==> src/rtl/legv8_pkg.sv <==
// Shared LEGv8 branch/PC types and constants for the PC sequencer.
// Latency: n/a (types and constants only).
// Backpressure: n/a.
package legv8_pkg;

  // Branch class presented by the EX stage
  typedef enum logic [2:0] {
    BT_NONE  = 3'd0,
    BT_B     = 3'd1,
    BT_CBZ   = 3'd2,
    BT_CBNZ  = 3'd3,
    BT_BCOND = 3'd4,
    BT_BR    = 3'd5
  } br_type_t;

  // ARM condition codes carried in the B.cond instruction
  typedef enum logic [3:0] {
    C_EQ = 4'h0, C_NE = 4'h1, C_CS = 4'h2, C_CC = 4'h3,
    C_MI = 4'h4, C_PL = 4'h5, C_VS = 4'h6, C_VC = 4'h7,
    C_HI = 4'h8, C_LS = 4'h9, C_GE = 4'hA, C_LT = 4'hB,
    C_GT = 4'hC, C_LE = 4'hD, C_AL = 4'hE, C_NV = 4'hF
  } cond_t;

  // Word offsets become byte offsets by this shift; sequential fetch steps by INSTR_BYTES
  localparam int          INSTR_SHIFT = 2;
  localparam logic [63:0] INSTR_BYTES = 64'd4;

  // RUN: normal fetch; HOLD: frozen by stall; REDIR: one-cycle shadow after a taken branch
  typedef enum logic [1:0] {
    ST_RUN   = 2'd0,
    ST_HOLD  = 2'd1,
    ST_REDIR = 2'd2
  } pcseq_state_t;

endpackage

==> src/rtl/branch_cond_eval.sv <==
// Evaluates a B.cond condition field against the NZCV flags.
// Latency: combinational.
// Backpressure: none; pure function of its inputs.
module branch_cond_eval
  import legv8_pkg::*;
(
  input  logic [3:0] cond_i,
  input  logic [3:0] flags_i,   // {N, Z, C, V}
  output logic       taken_o
);

  logic n_flag, z_flag, c_flag, v_flag;
  assign n_flag = flags_i[3];
  assign z_flag = flags_i[2];
  assign c_flag = flags_i[1];
  assign v_flag = flags_i[0];

  // Flat decode of the ARM condition table; AL and NV are both unconditional here
  always_comb begin
    taken_o = 1'b0;
    case (cond_t'(cond_i))
      C_EQ:    taken_o = z_flag;
      C_NE:    taken_o = ~z_flag;
      C_CS:    taken_o = c_flag;
      C_CC:    taken_o = ~c_flag;
      C_MI:    taken_o = n_flag;
      C_PL:    taken_o = ~n_flag;
      C_VS:    taken_o = v_flag;
      C_VC:    taken_o = ~v_flag;
      C_HI:    taken_o = c_flag & ~z_flag;
      C_LS:    taken_o = ~c_flag | z_flag;
      C_GE:    taken_o = (n_flag == v_flag);
      C_LT:    taken_o = (n_flag != v_flag);
      C_GT:    taken_o = ~z_flag & (n_flag == v_flag);
      C_LE:    taken_o = z_flag | (n_flag != v_flag);
      C_AL:    taken_o = 1'b1;
      C_NV:    taken_o = 1'b1;
      default: taken_o = 1'b0;
    endcase
  end

endmodule

==> src/rtl/pc_sequencer.sv <==
// Owns the fetch PC: resolves EX-stage branches, redirects, flushes IF/ID, freezes on stall.
// Latency: 1 cycle from branch in EX to redirected PC_OUT and FLUSH.
// Backpressure: STALL holds PC_OUT; a taken branch in RUN overrides STALL.
module pc_sequencer
  import legv8_pkg::*;
#(
  parameter logic [63:0] RESET_PC = 64'h0,
  parameter int          CNT_W    = 32
) (
  input  logic             CLK,
  input  logic             RESET,
  input  logic             STALL,
  input  logic             BR_VALID,
  input  logic [2:0]       BR_TYPE,
  input  logic [63:0]      BR_PC,
  input  logic [63:0]      SIGN_EXTEND,
  input  logic [63:0]      REG_DATA,
  input  logic [3:0]       COND,
  input  logic [3:0]       FLAGS,
  output logic [63:0]      PC_OUT,
  output logic             PC_VALID,
  output logic             FLUSH,
  output logic [CNT_W-1:0] TAKEN_CNT
);

  pcseq_state_t     state_q;
  logic [63:0]      pc_q;
  logic             pc_vld_q;
  logic             flush_q;
  logic [CNT_W-1:0] cnt_q;
  logic [CNT_W-1:0] cnt_d;

  logic             cond_taken;
  logic             br_taken;
  logic [63:0]      br_tgt;
  logic [63:0]      pc_plus4;

  branch_cond_eval u_cond (
    .cond_i  (COND),
    .flags_i (FLAGS),
    .taken_o (cond_taken)
  );

  // BR jumps to the register as-is; all others are PC-relative with word offsets (wraps mod 2^64)
  assign br_tgt   = (br_type_t'(BR_TYPE) == BT_BR) ? REG_DATA
                                                   : BR_PC + (SIGN_EXTEND << INSTR_SHIFT);
  assign pc_plus4 = pc_q + INSTR_BYTES;
  assign cnt_d    = (&cnt_q) ? cnt_q : cnt_q + CNT_W'(1);

  // Per-class taken decision; unknown encodings never branch
  always_comb begin
    br_taken = 1'b0;
    case (br_type_t'(BR_TYPE))
      BT_B:     br_taken = 1'b1;
      BT_BR:    br_taken = 1'b1;
      BT_CBZ:   br_taken = (REG_DATA == 64'd0);
      BT_CBNZ:  br_taken = (REG_DATA != 64'd0);
      BT_BCOND: br_taken = cond_taken;
      default:  br_taken = 1'b0;
    endcase
  end

  // Sequencer FSM with registered PC, valid, flush and taken counter
  always_ff @(posedge CLK) begin
    if (RESET) begin
      state_q  <= ST_RUN;
      pc_q     <= RESET_PC;
      pc_vld_q <= 1'b0;
      flush_q  <= 1'b0;
      cnt_q    <= '0;
    end else begin
      pc_vld_q <= 1'b1;
      flush_q  <= 1'b0;
      case (state_q)
        ST_RUN: begin
          if (BR_VALID && br_taken) begin
            pc_q    <= br_tgt;
            flush_q <= 1'b1;
            cnt_q   <= cnt_d;
            state_q <= ST_REDIR;
          end else if (STALL) begin
            state_q <= ST_HOLD;
          end else begin
            pc_q <= pc_plus4;
          end
        end
        // EX is frozen (HOLD) or on the wrong path (REDIR): branches are not looked at
        ST_HOLD, ST_REDIR: begin
          if (!STALL) begin
            pc_q    <= pc_plus4;
            state_q <= ST_RUN;
          end
        end
        default: state_q <= ST_RUN;
      endcase
    end
  end

  assign PC_OUT    = pc_q;
  assign PC_VALID  = pc_vld_q;
  assign FLUSH     = flush_q;
  assign TAKEN_CNT = cnt_q;

endmodule

==> config.mk <==
export PLATFORM = asap7
export DESIGN_NAME = pc_sequencer
export DESIGN_NICKNAME = d
export VERILOG_FILES = /design/src/rtl/legv8_pkg.sv /design/src/rtl/branch_cond_eval.sv /design/src/rtl/pc_sequencer.sv
export SDC_FILE = /design/constraint.sdc
export NUM_CORES = 1
export LEC_CHECK = 0
export ABC_AREA = 1
export CAP_MARGIN = 0
export CORE_MARGIN = 1
export CORE_UTILIZATION = 59
export CORNER = WC
export CTS_CLUSTER_DIAMETER = 30
export DETAILED_ROUTE_END_ITERATION = 8
export DONT_BUFFER_PORTS = 1
export GPL_ROUTABILITY_DRIVEN = 0
export PLACE_DENSITY = 0.86
export SKIP_CTS_REPAIR_TIMING = 1
export SYNTH_ARGS = -nofsm -noshare
export SYNTH_HDL_FRONTEND = slang
export SYNTH_HIERARCHICAL = 1
export SYNTH_MINIMUM_KEEP_SIZE = 0
export SYNTH_SLANG_ARGS = --single-unit
==> constraint.sdc <==
# times in ps, capacitances in fF
create_clock -name CLK -period 535 [get_ports CLK]
set_input_delay 53.5 -clock CLK [delete_from_list [all_inputs] [get_ports CLK]]
set_output_delay 53.5 -clock CLK [all_outputs]
set_load 2 [all_outputs]
* Yosys cells after proc, flatten, opt, wreduce, memory -nomap -nowiden *
Cells that the tools add are included.

word-level totals
  register bits after elaboration = 100
  bits in latches = 0
  bits in writable memories = 0
  memory bits (read-only) = 0
  input port bits = 207
  output and inout bits = 98
  word-level logic and storage cells = 69
  memories = 0

cells by class
  add/subtract/negate cells = 3
  $mul = 0
  div/mod/pow operators = 0
  magnitude comparators = 0
  equality and inequality tests = 26
  shifts and indexed selects = 0
  muxes and demuxes = 12
  bitwise gates (word level) = 10
  reduce and logical (&&, ||, !) cells = 13

operator list
  cell                   number
  $mux 64                3
  $pmux 64 s2            1
  $add 64x3->64 const B  1
  $add 64x64->64         1
  $logic_not 64->1       1
  $reduce_bool 64->1     1
  $add 32x1->32 const B  1
  $eq 4x4->1 const B     8
  $reduce_and 32->1      1
  $eq 4x3->1 const B     4
  $pmux 1 s15            1
  $eq 4x2->1 const B     2
  $reduce_or 2->1        4
  $eq 3x2->1 const B     2
  $eq 3x3->1 const B     2
  $mux 2                 3
  $not 1->1              6
  $eq 4x1->1 const B     1
  $logic_not 4->1        1
  $pmux 1 s4             1
  $pmux 2 s2             1
  $eq 3x1->1 const B     1
  $ne 3x3->1 const B     1
  $reduce_and 3->1       1
  other kinds (12)       15

* Longest topological paths before layout *
Gate-level depths: netlist of the first run.

  depth in word-level cells = 7
  mapped depth = 17
  depth with buffers taken out = 16

* By module *
Netlist of the first run, hierarchy kept.

by module, submodules not included
  module            instances  cells an instance  area each (µm²)  seq. area each (µm²)
  pc_sequencer      1          2,030              212.678          29.160
  branch_cond_eval  1          46                 4.899            0.000

* Worst setup path before layout of the first run *
Ideal clock, no wire load.

  path type = register -> register
  start point = register pc_q[6], in the netlist PC_OUT[6]
  end point = register pc_q[49], in the netlist PC_OUT[49]
  setup time = 29.9 ps
  arrival = 510.4 ps
  required time = 505.1 ps
  setup slack = -5.2 ps
  stages on the path, launching flop included = 15
  buffers on the path = 0
  period minus slack after synthesis = 540.2 ps
  path through = DFFHQNx1 > NOR2x1 > NAND2x1 > NOR2x2 > NAND2x2 > NOR2x2 > NAND2x2 > INVx2 > NAND2x1 > OR2x2 > OA21x2 > NOR2x1 > AOI21x1 > NAND2x1 > AOI21x1

between the ends
  cells in the longest elaborated chain, start to end = 4

ends and longest elaborated chain
  what                    RTL line                                source
  from (decl)             pc_sequencer.sv:27                      logic [63:0] pc_q;
  from (signal assigned)  pc_sequencer.sv:77                      pc_q <= br_tgt;
  from (signal assigned)  pc_sequencer.sv:84                      pc_q <= pc_plus4;
  from (signal assigned)  pc_sequencer.sv:90                      pc_q <= pc_plus4;
  $add 64x3->64 (*)       pc_sequencer.sv:47                      assign pc_plus4 = pc_q + INSTR_BYTES;
  $mux 64 (*)             pc_sequencer.sv:81, pc_sequencer.sv:89
  $mux 64                 pc_sequencer.sv:76                      if (BR_VALID && br_taken) begin
  $pmux 64 s2 (*)         pc_sequencer.sv:74                      case (state_q)

Every way passes the cells marked *; elsewhere a longest branch is shown, timed or not.
A chain may end at the register's enable or synchronous reset.

* Final worst setup path of the first run *
  start point = register pc_q[7], in the netlist PC_OUT[7]
  end point = register pc_q[36], in the netlist PC_OUT[36]

The elaborated chain is that of the path after synthesis.

==> flow_summary.yaml, run 1 <==
floorplanning:
  die_w_um: 21.20
  pin_count: 305
  num_rows: 70
  core_sq_um: 362.3
  die_h_um: 21.20
  dieArea_sq_um: 449.6
  start_util_pct: 60.05
clocking:
  cts_buffers: 9
  cts-root-buf: "BUFx4"
  cts_tree: "built"
  insertion_delay_ps: 104
  clock_path_buffers: 2
  clkSinkCount: 100
  h-tree-depth: 3
  cts.clk_slew.worst_paths_ps: 50
route:
  drt-pass1-iter-count: 4
  drt_wl_total_um: 5772
  drc: 0
  via_per_inst: 7.755
  via_count: 18320
  wl_per_cell_um: 2.444
  drtIter0Drc: 271
  ant_nets: 0
layout:
  fin_cells: 2362
  syn_to_final_growth_pct: 7.485
  diodes: 0
  design_area_sq_um: 233.9
  filler_cell_count: 1794
  nets: 2425
  drive_above_1_share_pct: 26.01
yosys:
  netlist_instances: 2076
  synth-seq-cells: 100
  ys_seq_area_share_pct: 13.40
  synth.distinct_cells: 38
  synth_comb_area_leader: "simple AND/OR/NAND/NOR gates"
  synth_nets: 2284
  syn_avg_cell_area_sq_um: 0.1048
  synth-xor-area-share_pct: 9.368
  synth_warnings: 33
  synth_compound_area_share_pct: 33.66
  synth-simple-area-share_pct: 35.84
  syn_area_sq_um: 217.6
  synth-adder-area-share_pct: 0.1541
place:
  placedCellCount: 2243
  portBuffers: 0
  placed_area_sq_um: 224.0
  dpl.hpwl_um: 4791
timing:
  worst_pin_slew_ps: 300.2
  setup_viol: 0
  final_hold_viol_count: 0
  holdWs_ps: 1.914
  skew_ps: 8.808
  post-route-min-period_ps: 532.9
  rsz0062_at_grt: "yes"
  final.period_utilization_pct: 99.62
  slew_violations: 0
  fmax_mhz: 1876
  relSlewSlack_pct: 6.188
outcome:
  status: "finished clean"
grt:
  grt_usage_pct: 14.42
  first_global_vias: 16460
  grt_overflow_total: 0
  grt_pass1_wl_um: 8338
  grt_start_max_net_pins: 83
pwr:
  powerDensity_nw_per_um2: 2844
  leakagePower_nw: 2674
  vdd_ir_drop_max_mv: 1.293
  total_power_uw: 665.0
hold_path:
  min_path_type: "in -> reg"
worst_setup_path:
  crit_fanout: 5
  critPathKind: "reg -> reg"
  critPathRequiredTime_ps: 611
  cp.arrival_ps: 609
  endpoint_kind: "flip-flop"
  worstSetupStartpointType: "flip-flop"
job:
  cap_viol_max_count: 0
## final timing paths
check	start	slack, ps	end	cells after the start
min reg2reg	TAKEN_CNT[31]$_SDFFE_PP0P_	82	TAKEN_CNT[31]$_SDFFE_PP0P_	1
max	PC_OUT[7]$_SDFFE_PP0P_	2	PC_OUT[36]$_SDFFE_PP0P_	12
max reg2reg	PC_OUT[7]$_SDFFE_PP0P_	2	PC_OUT[36]$_SDFFE_PP0P_	12
min	RESET	2	PC_OUT[45]$_SDFFE_PP0P_	3
## registers in the layout (all words and copies together), names as in the netlist
name / count
PC_OUT: 64
TAKEN_CNT: 32
state_q: 2
PC_VALID: 1
FLUSH: 1
## cell type report
class                   count  area (sq um)  area share (%)
multi-input cells        1653         172.1           73.58
flip-flops and latches    100         29.16           12.47
repair buffers            188         14.46           6.185
clock inverters             4        0.4374          0.1870
inverters                 265         11.96           5.112
clock buffers              12         1.677          0.7170
well taps                 140         4.082           1.746
## critical path: stages (launching register included)
cell      delay [ps]
DFFHQNx1          94
NOR2x1            33
NAND2x1           38
NOR2x2            27
NAND2x2           35
NOR2x2            36
NAND2x2           30
BUFx2             45
NOR2x1            36
XOR2x2            57
OA21x2            33
OAI21x1           18
AOI21x1           19
## metrics by stage
step	setup WS (ps)	TNS (ps)	util (%)
2_1_floorplan	-4.104	-4.104	-
3_3_place_gp	12.50	0	61.82
3_5_place_dp	3.541	0	61.82
4_1_cts	3.592	0	62.40
5_1_grt	-9.474	-34.45	64.55
6_report	2.050	0	64.55
## Yosys cell counts (all sizes together)
| cell type | count | share of area [%] |
|---|---|---|
| NAND2 | 294 | 12 |
| NOR2 | 283 | 12 |
| INV | 265 | 5.5 |
| AOI21 | 216 | 12 |
| OAI21 | 210 | 11 |
| AO21 | 165 | 6.6 |
| AND2 | 123 | 5.0 |
| XOR2 | 105 | 7.7 |
| DFFHQN | 100 | 13 |
| OA21 | 82 | 3.8 |
| AND3 | 58 | 2.4 |
| BUF | 58 | 2.1 |
| NAND3 | 26 | 2.0 |
| XNOR2 | 22 | 1.6 |
| OR3 | 19 | 0.76 |
| AND4 | 12 | 0.57 |
| OR4 | 11 | 0.52 |
| OR2 | 8 | 0.32 |
| NOR3 | 7 | 0.52 |
| AND5 | 4 | 0.21 |
| OAI22 | 3 | 0.20 |
| AO22 | 1 | 0.060 |
| AOI211 | 1 | 0.080 |
| FA | 1 | 0.094 |
| MAJ | 1 | 0.060 |
| OR5 | 1 | 0.054 |
## layer usage
metal	part of all wire [%]	GRT usage [%]	routed length, um	vias up
M7	0	0	0	-
M1	-	-	-	7039
M5	6.4	6.305	368	2
M4	15	5.559	851	260
M3	49	29.74	2840	1479
M6	0	0	0	0
M2	30	28.65	1711	9537
## logic make-up after synthesis
family,count (synthesis)
and+or+nand+nor,846
AOI/OAI and AO/OA,678
buffers and inverters,323
xor gates and xnor gates,127
DFF,100
adders and majority gates,2
## cell usage in the layout (no fill, tap or decap), drive strengths merged, types with 26 or more instances in the layout
master | synthesis | layout
OA21 | 82 | 82
AND2 | 123 | 123
AO21 | 165 | 165
NAND3 | 26 | 26
BUF | 58 | 200
AOI21 | 216 | 216
AND3 | 58 | 58
XOR2 | 105 | 105
NOR2 | 283 | 283
DFFHQN | 100 | 100
OAI21 | 210 | 210
NAND2 | 294 | 294
INV | 265 | 269
## report_power, final
part | internal [mW] | leakage, nW | switching (mW)
clock network | 0.0516 | 38.7 | 0.0663
registers | 0.191 | 264 | 0.0122
logic | 0.145 | 2370 | 0.197
total | 0.387 | 2670 | 0.275
Note: power is estimated with default switching activity, not from simulation.
==> inputs of run 2 (changes only) <==
--- a/config.mk
+++ b/config.mk
@@ -5,7 +5,6 @@
 export SDC_FILE = /design/constraint.sdc
 export NUM_CORES = 1
 export LEC_CHECK = 0
-export ABC_AREA = 1
 export CAP_MARGIN = 0
 export CORE_MARGIN = 1
 export CORE_UTILIZATION = 59
==> run 2 against run 1 <==
Effect of this change:
- the run now ends with hold timing, setup timing unresolved
- die area decreased by 15%
- combinational power decreased by 8.4%
- clock power about the same
- first-iteration DRC count increased by 89%
- sequential cell count unchanged
- cell count decreased by 17%
- critical path type unchanged
==> flow_summary.yaml, run 2 <==
clocking:
  clkSinkCount: 100
  cts_tree: "built"
  cts-root-buf: "BUFx4"
  h-tree-depth: 3
  clock_path_buffers: 2
  insertion_delay_ps: 99
  cts.clk_slew.worst_paths_ps: 45
  cts_buffers: 9
yosys:
  syn_avg_cell_area_sq_um: 0.1129
  synth-seq-cells: 100
  yosysMostFrequentCell: "AO21x1"
  async_reset_ff_share_pct: 0
  synth.area.top_cells: "DFFHQNx1 (16%), AO21x1 (8.8%), AND2x2 (7.9%)"
  synth_warnings: 33
  synth_commonest_cells: "AO21x1 (182), AND2x2 (164), INVx1 (139)"
  netlist_instances: 1611
  ys.flop_type: "DFFHQNx1"
  ys_seq_area_share_pct: 16.04
  synth.distinct_cells: 44
  syn_area_sq_um: 181.8
  synth_area_leader_cell: "DFFHQNx1"
  synth_nets: 1819
  yosysTopAreaCellShare_pct: 16.04
floorplanning:
  pin_count: 305
  die_w_um: 19.56
  die_h_um: 19.56
  core_sq_um: 302.3
  start_util_pct: 60.14
  dieArea_sq_um: 382.4
  num_rows: 64
place:
  placed_area_sq_um: 198.5
  post-place-ws_ps: -150.5
  portBuffers: 0
  dpl.hpwl_um: 4276
  placedCellCount: 1900
timing:
  tns_ps: -3884
  relSlewSlack_pct: 34.24
  holdWs_ps: -59.69
  worst_pin_slew_ps: 210.4
  post-route-min-period_ps: 665.8
  final.period_utilization_pct: 124.4
  fmax_mhz: 1502
  setup_viol: 77
  finalWorstSetupSlack_ps: -130.8
  skew_ps: 8.034
  slew_violations: 0
  rsz0062_at_grt: "yes"
  final_hold_viol_count: 18
layout:
  multi_input_area_sq_um: 140.9
  diodes: 0
  filler_cell_count: 1454
  layout_common_cells: "BUFx2 (231), AO21x1 (182), AND2x2 (163), INVx1 (137), DFFHQNx1 (100)"
  largest_register_ffs: 64
  seq_area_sq_um: 29.16
  nets: 2041
  final_common_cell: "BUFx2"
  syn_to_final_growth_pct: 13.54
  fin_cells: 1966
  drive_above_1_share_pct: 50.54
  design_area_sq_um: 206.4
job:
  cap_viol_max_count: 0
hold_path:
  min_path_type: "in -> reg"
route:
  drc: 0
  drt-pass1-iter-count: 4
  wl_m3_um: 2440
  drt_wl_total_um: 5165
  via_per_inst: 8.579
  drt-m2-wl_um: 1542
  ant_nets: 0
  via_count: 16870
  wl_per_cell_um: 2.627
  drtIter0Drc: 511
  wl_m4_um: 860
outcome:
  violations: "hold timing, setup timing"
  status: "complete, but fails checks"
worst_setup_path:
  critPathKind: "reg -> reg"
  reg2reg_slack_ps: -131
  crit_fanout: 4
  cp.arrival_ps: 742
  critPathRequiredTime_ps: 611
  worstSetupStartpointType: "flip-flop"
  endpoint_kind: "flip-flop"
pwr:
  leakagePower_nw: 2672
  powerDensity_nw_per_um2: 3050
  vdd_ir_drop_max_mv: 1.699
  total_power_uw: 629.5
grt:
  grt_pass1_wl_um: 7435
  first_global_vias: 14930
  grt_start_max_net_pins: 54
  grt_usage_pct: 14.99
  grt_overflow_total: 0
[run 2: area by class of cell]
type	count	share of cell area, %
clock buffer	13	0.8899
multi-input combinational	1287	68.26
sequential	100	14.13
clock inverter	3	0.1342
timing repair buffer	296	11.82
tap	128	1.808
inverter	139	2.966
[run 2: path summary, 6_finish.rpt]
kind | start | endpoint | cells past startpoint
max | PC_OUT[22]$_SDFFE_PP0P_ | PC_OUT[63]$_SDFFE_PP0P_ | 10
min | RESET | PC_OUT[32]$_SDFFE_PP0P_ | 1
max reg2reg | PC_OUT[22]$_SDFFE_PP0P_ | PC_OUT[63]$_SDFFE_PP0P_ | 10
min reg2reg | TAKEN_CNT[21]$_SDFFE_PP0P_ | TAKEN_CNT[21]$_SDFFE_PP0P_ | 1
[run 2: metal layers]
layer	vias to the layer above	GRT usage, %	share of wire [%]
M3	1696	30.53	47
M2	8618	30.67	30
M6	2	0	0.19
M7	-	0	0.019
M1	6255	-	-
M5	12	5.409	6.0
M4	284	6.442	17
[run 2: kinds of logic after synthesis]
kind of cell,count (synthesis),share of synthesized area (%)
simple gates,578,29.25
compound gates,502,30.63
buf+inv,224,6.832
xor+xnor,141,12.44
flops,100,16.04
fa+ha+maj,66,4.803
[run 2: where the power goes]
part	internal [mW]	switching [mW]	leakage [nW]	total [mW]
clock	0.0547	0.0600	38.8	0.115
combinational	0.173	0.140	2370	0.315
sequential	0.191	0.00833	262	0.199
[run 2: through the flow]
| step | util [%] | hold slack, ps |
|---|---|---|
| 2_1_floorplan | - | 58.88 |
| 4_1_cts | 66.34 | -60.88 |
| 6_report | 68.28 | -59.69 |
| 3_3_place_gp | 65.64 | 51.08 |
| 5_1_grt | 68.28 | -66.33 |
| 3_5_place_dp | 65.64 | 52.62 |
[run 2: critical path, stage by stage (launching register included)]
cell and delay [ps]:
DFFHQNx1 90, OR4x1 70, OR5x1 83, OR4x1 72, OR3x2 60, OR4x1 72
OR5x1 75, BUFx3 34, OR3x1 41, OA21x2 28, OAI21x1 17
==> inputs of run 3 (changes only) <==
--- a/config.mk
+++ b/config.mk
@@ -7,13 +7,13 @@
 export LEC_CHECK = 0
 export CAP_MARGIN = 0
 export CORE_MARGIN = 1
-export CORE_UTILIZATION = 59
+export CORE_UTILIZATION = 40
 export CORNER = WC
 export CTS_CLUSTER_DIAMETER = 30
 export DETAILED_ROUTE_END_ITERATION = 8
 export DONT_BUFFER_PORTS = 1
 export GPL_ROUTABILITY_DRIVEN = 0
-export PLACE_DENSITY = 0.86
+export PLACE_DENSITY = 0.65
 export SKIP_CTS_REPAIR_TIMING = 1
 export SYNTH_ARGS = -nofsm -noshare
 export SYNTH_HDL_FRONTEND = slang
==> run 3 against run 2 <==
Effect of this change:
- the run still ends with hold timing, setup timing unresolved
- hold slack better by 19 ps
- cell count up 1.2%
- non-clock buffer count decreased by 5
- fmax up 1.4%
- critical path type unchanged
- critical endpoint is now PC_OUT[57]$_SDFFE_PP0P_
- largest power group unchanged
==> flow_summary.yaml, run 3 (synthesized netlist as in run 2, its figures left out) <==
route:
  via_per_inst: 8.292
  ant_nets: 0
  via_count: 16490
  drc: 0
  drtIter0Drc: 390
  drt_wl_total_um: 5685
  drt-pass1-iter-count: 4
  wl_per_cell_um: 2.858
pwr:
  powerDensity_nw_per_um2: 3179
  total_power_uw: 665.8
  leakagePower_nw: 2732
  swShare_pct: 32.95
  power_switching_uw: 219.4
  comb_power_share_pct: 48.4
  clock_power_share_pct: 21.6
  internal_power_uw: 443.7
  seqPwrFrac_pct: 30.1
  vdd_ir_drop_max_mv: 1.778
clocking:
  insertion_delay_ps: 85
  cts.clk_slew.worst_paths_ps: 36
  h-tree-depth: 3
  clock_path_buffers: 2
  cts_tree: "built"
  cts_buffers: 9
  cts-root-buf: "BUFx8"
  clkSinkCount: 100
worst_setup_path:
  worstSetupStartpointType: "flip-flop"
  critPathRequiredTime_ps: 598
  endpoint_kind: "flip-flop"
  rr_startpoint: "PC_OUT[20]$_SDFFE_PP0P_"
  startpoint: "PC_OUT[20]$_SDFFE_PP0P_"
  cp.arrival_ps: 720
  rr_worst_depth: 11
  crit_fanout: 7
  critPathKind: "reg -> reg"
layout:
  filler_cell_count: 2401
  final_common_cell: "BUFx2"
  layout_common_cells: "BUFx2 (215), AO21x1 (182), AND2x2 (160), INVx1 (137), DFFHQNx1 (100)"
  drive_above_1_share_pct: 50.52
  diodes: 0
  syn_to_final_growth_pct: 15.18
  design_area_sq_um: 209.4
  nets: 2036
  largest_register_ffs: 64
timing:
  slew_violations: 0
  skew_ps: 7.807
  post-route-min-period_ps: 656.7
  relSlewSlack_pct: 49.71
  setup_viol: 94
  holdWs_ps: -40.76
  final_hold_viol_count: 15
  fmax_mhz: 1523
  finalWorstSetupSlack_ps: -121.7
  rsz0062_at_grt: "yes"
  tns_ps: -5019
  final.period_utilization_pct: 122.7
  worst_pin_slew_ps: 160.9
job:
  cap_viol_max_count: 0
hold_path:
  min_from: "RESET"
  hold_depth: 1
  min_path_type: "in -> reg"
grt:
  grt_start_max_net_pins: 52
  grt_usage_pct: 11.92
  use_m3_pct: 23.21
  grtUsagem4_pct: 4.480
  grt_pass1_wl_um: 8066
  grt_use_m2_pct: 26.76
  grt_overflow_total: 0
  busiest_layer: "M2"
  first_global_vias: 14690
floorplanning:
  core_sq_um: 448.1
  pin_count: 305
  dieArea_sq_um: 543.8
  start_util_pct: 40.58
  die_w_um: 23.32
  die_h_um: 23.32
  num_rows: 78
place:
  portBuffers: 0
  placed_area_sq_um: 199.5
  dpl.hpwl_um: 4746
outcome:
  status: "complete, but fails checks"
  violations: "hold timing, setup timing"
## run 3: cell types whose count changed in the layout (fill, tap and decap cells not counted), moves of 3 or more
cell / before / now
AND2x2: 163 / 160
AND2x4: 1 / 4
BUFx12f: 1 / 5
BUFx2: 231 / 215
BUFx4: 10 / 0
BUFx6f: 27 / 33
BUFx8: 0 / 9
## run 3: layer usage
layer | wire length, um | part of all wire [%]
M6 | 0 | 0
M3 | 2610 | 46
M2 | 2046 | 36
M5 | 308 | 5.4
M7 | 0 | 0
M4 | 719 | 13
## run 3: worst paths after layout
kind / slack [ps] / to
hold reg to reg: 93 / TAKEN_CNT[21]$_SDFFE_PP0P_
setup / recovery: -122 / PC_OUT[57]$_SDFFE_PP0P_
hold / removal: -41 / PC_OUT[20]$_SDFFE_PP0P_
setup reg to reg: -122 / PC_OUT[57]$_SDFFE_PP0P_
## run 3: stage by stage
stage / instances / hold WS (ps) / util, % / setup slack [ps]
after floorplan: 1611 / 58.88 / - / -158.4
after CTS: 1945 / -41.24 / 45.21 / -119.6
after global routing: 1989 / -42.64 / 46.74 / -128.0
final: 1989 / -40.76 / 46.74 / -121.7
after detailed placement: 1929 / 52.73 / 44.53 / -166.0
after global placement: 1929 / 52.24 / 44.53 / -161.8
## run 3: final cells by class
cell class | instances | area, sq um | share of cell area (%)
clock buffer | 12 | 2.420 | 1.156
inverter | 139 | 6.124 | 2.924
sequential | 100 | 29.16 | 13.92
timing repair buffer | 291 | 25.24 | 12.05
clock inverter | 4 | 0.6124 | 0.2924
multi-input combinational | 1287 | 141.3 | 67.48
tap | 156 | 4.549 | 2.172
## run 3: critical path, stage by stage (launching register included)
cell and delay [ps]:
DFFHQNx1 85, OR4x1 70, OR5x1 90, OR4x1 67
OR3x2 61, BUFx3 39, OR2x2 41, OR3x1 49
OR2x2 40, AO21x1 35, NAND2x1 16, OA211x2 41
## run 3: power groups by stage
stage	clock, mW	sequential [mW]	combinational, mW
global route	0.151	0.201	0.334
detailed placement	0	0.207	0.306
finish	0.144	0.200	0.322
floorplan	0	0.210	0.248
CTS	0.145	0.200	0.306
global placement	0	0.207	0.304
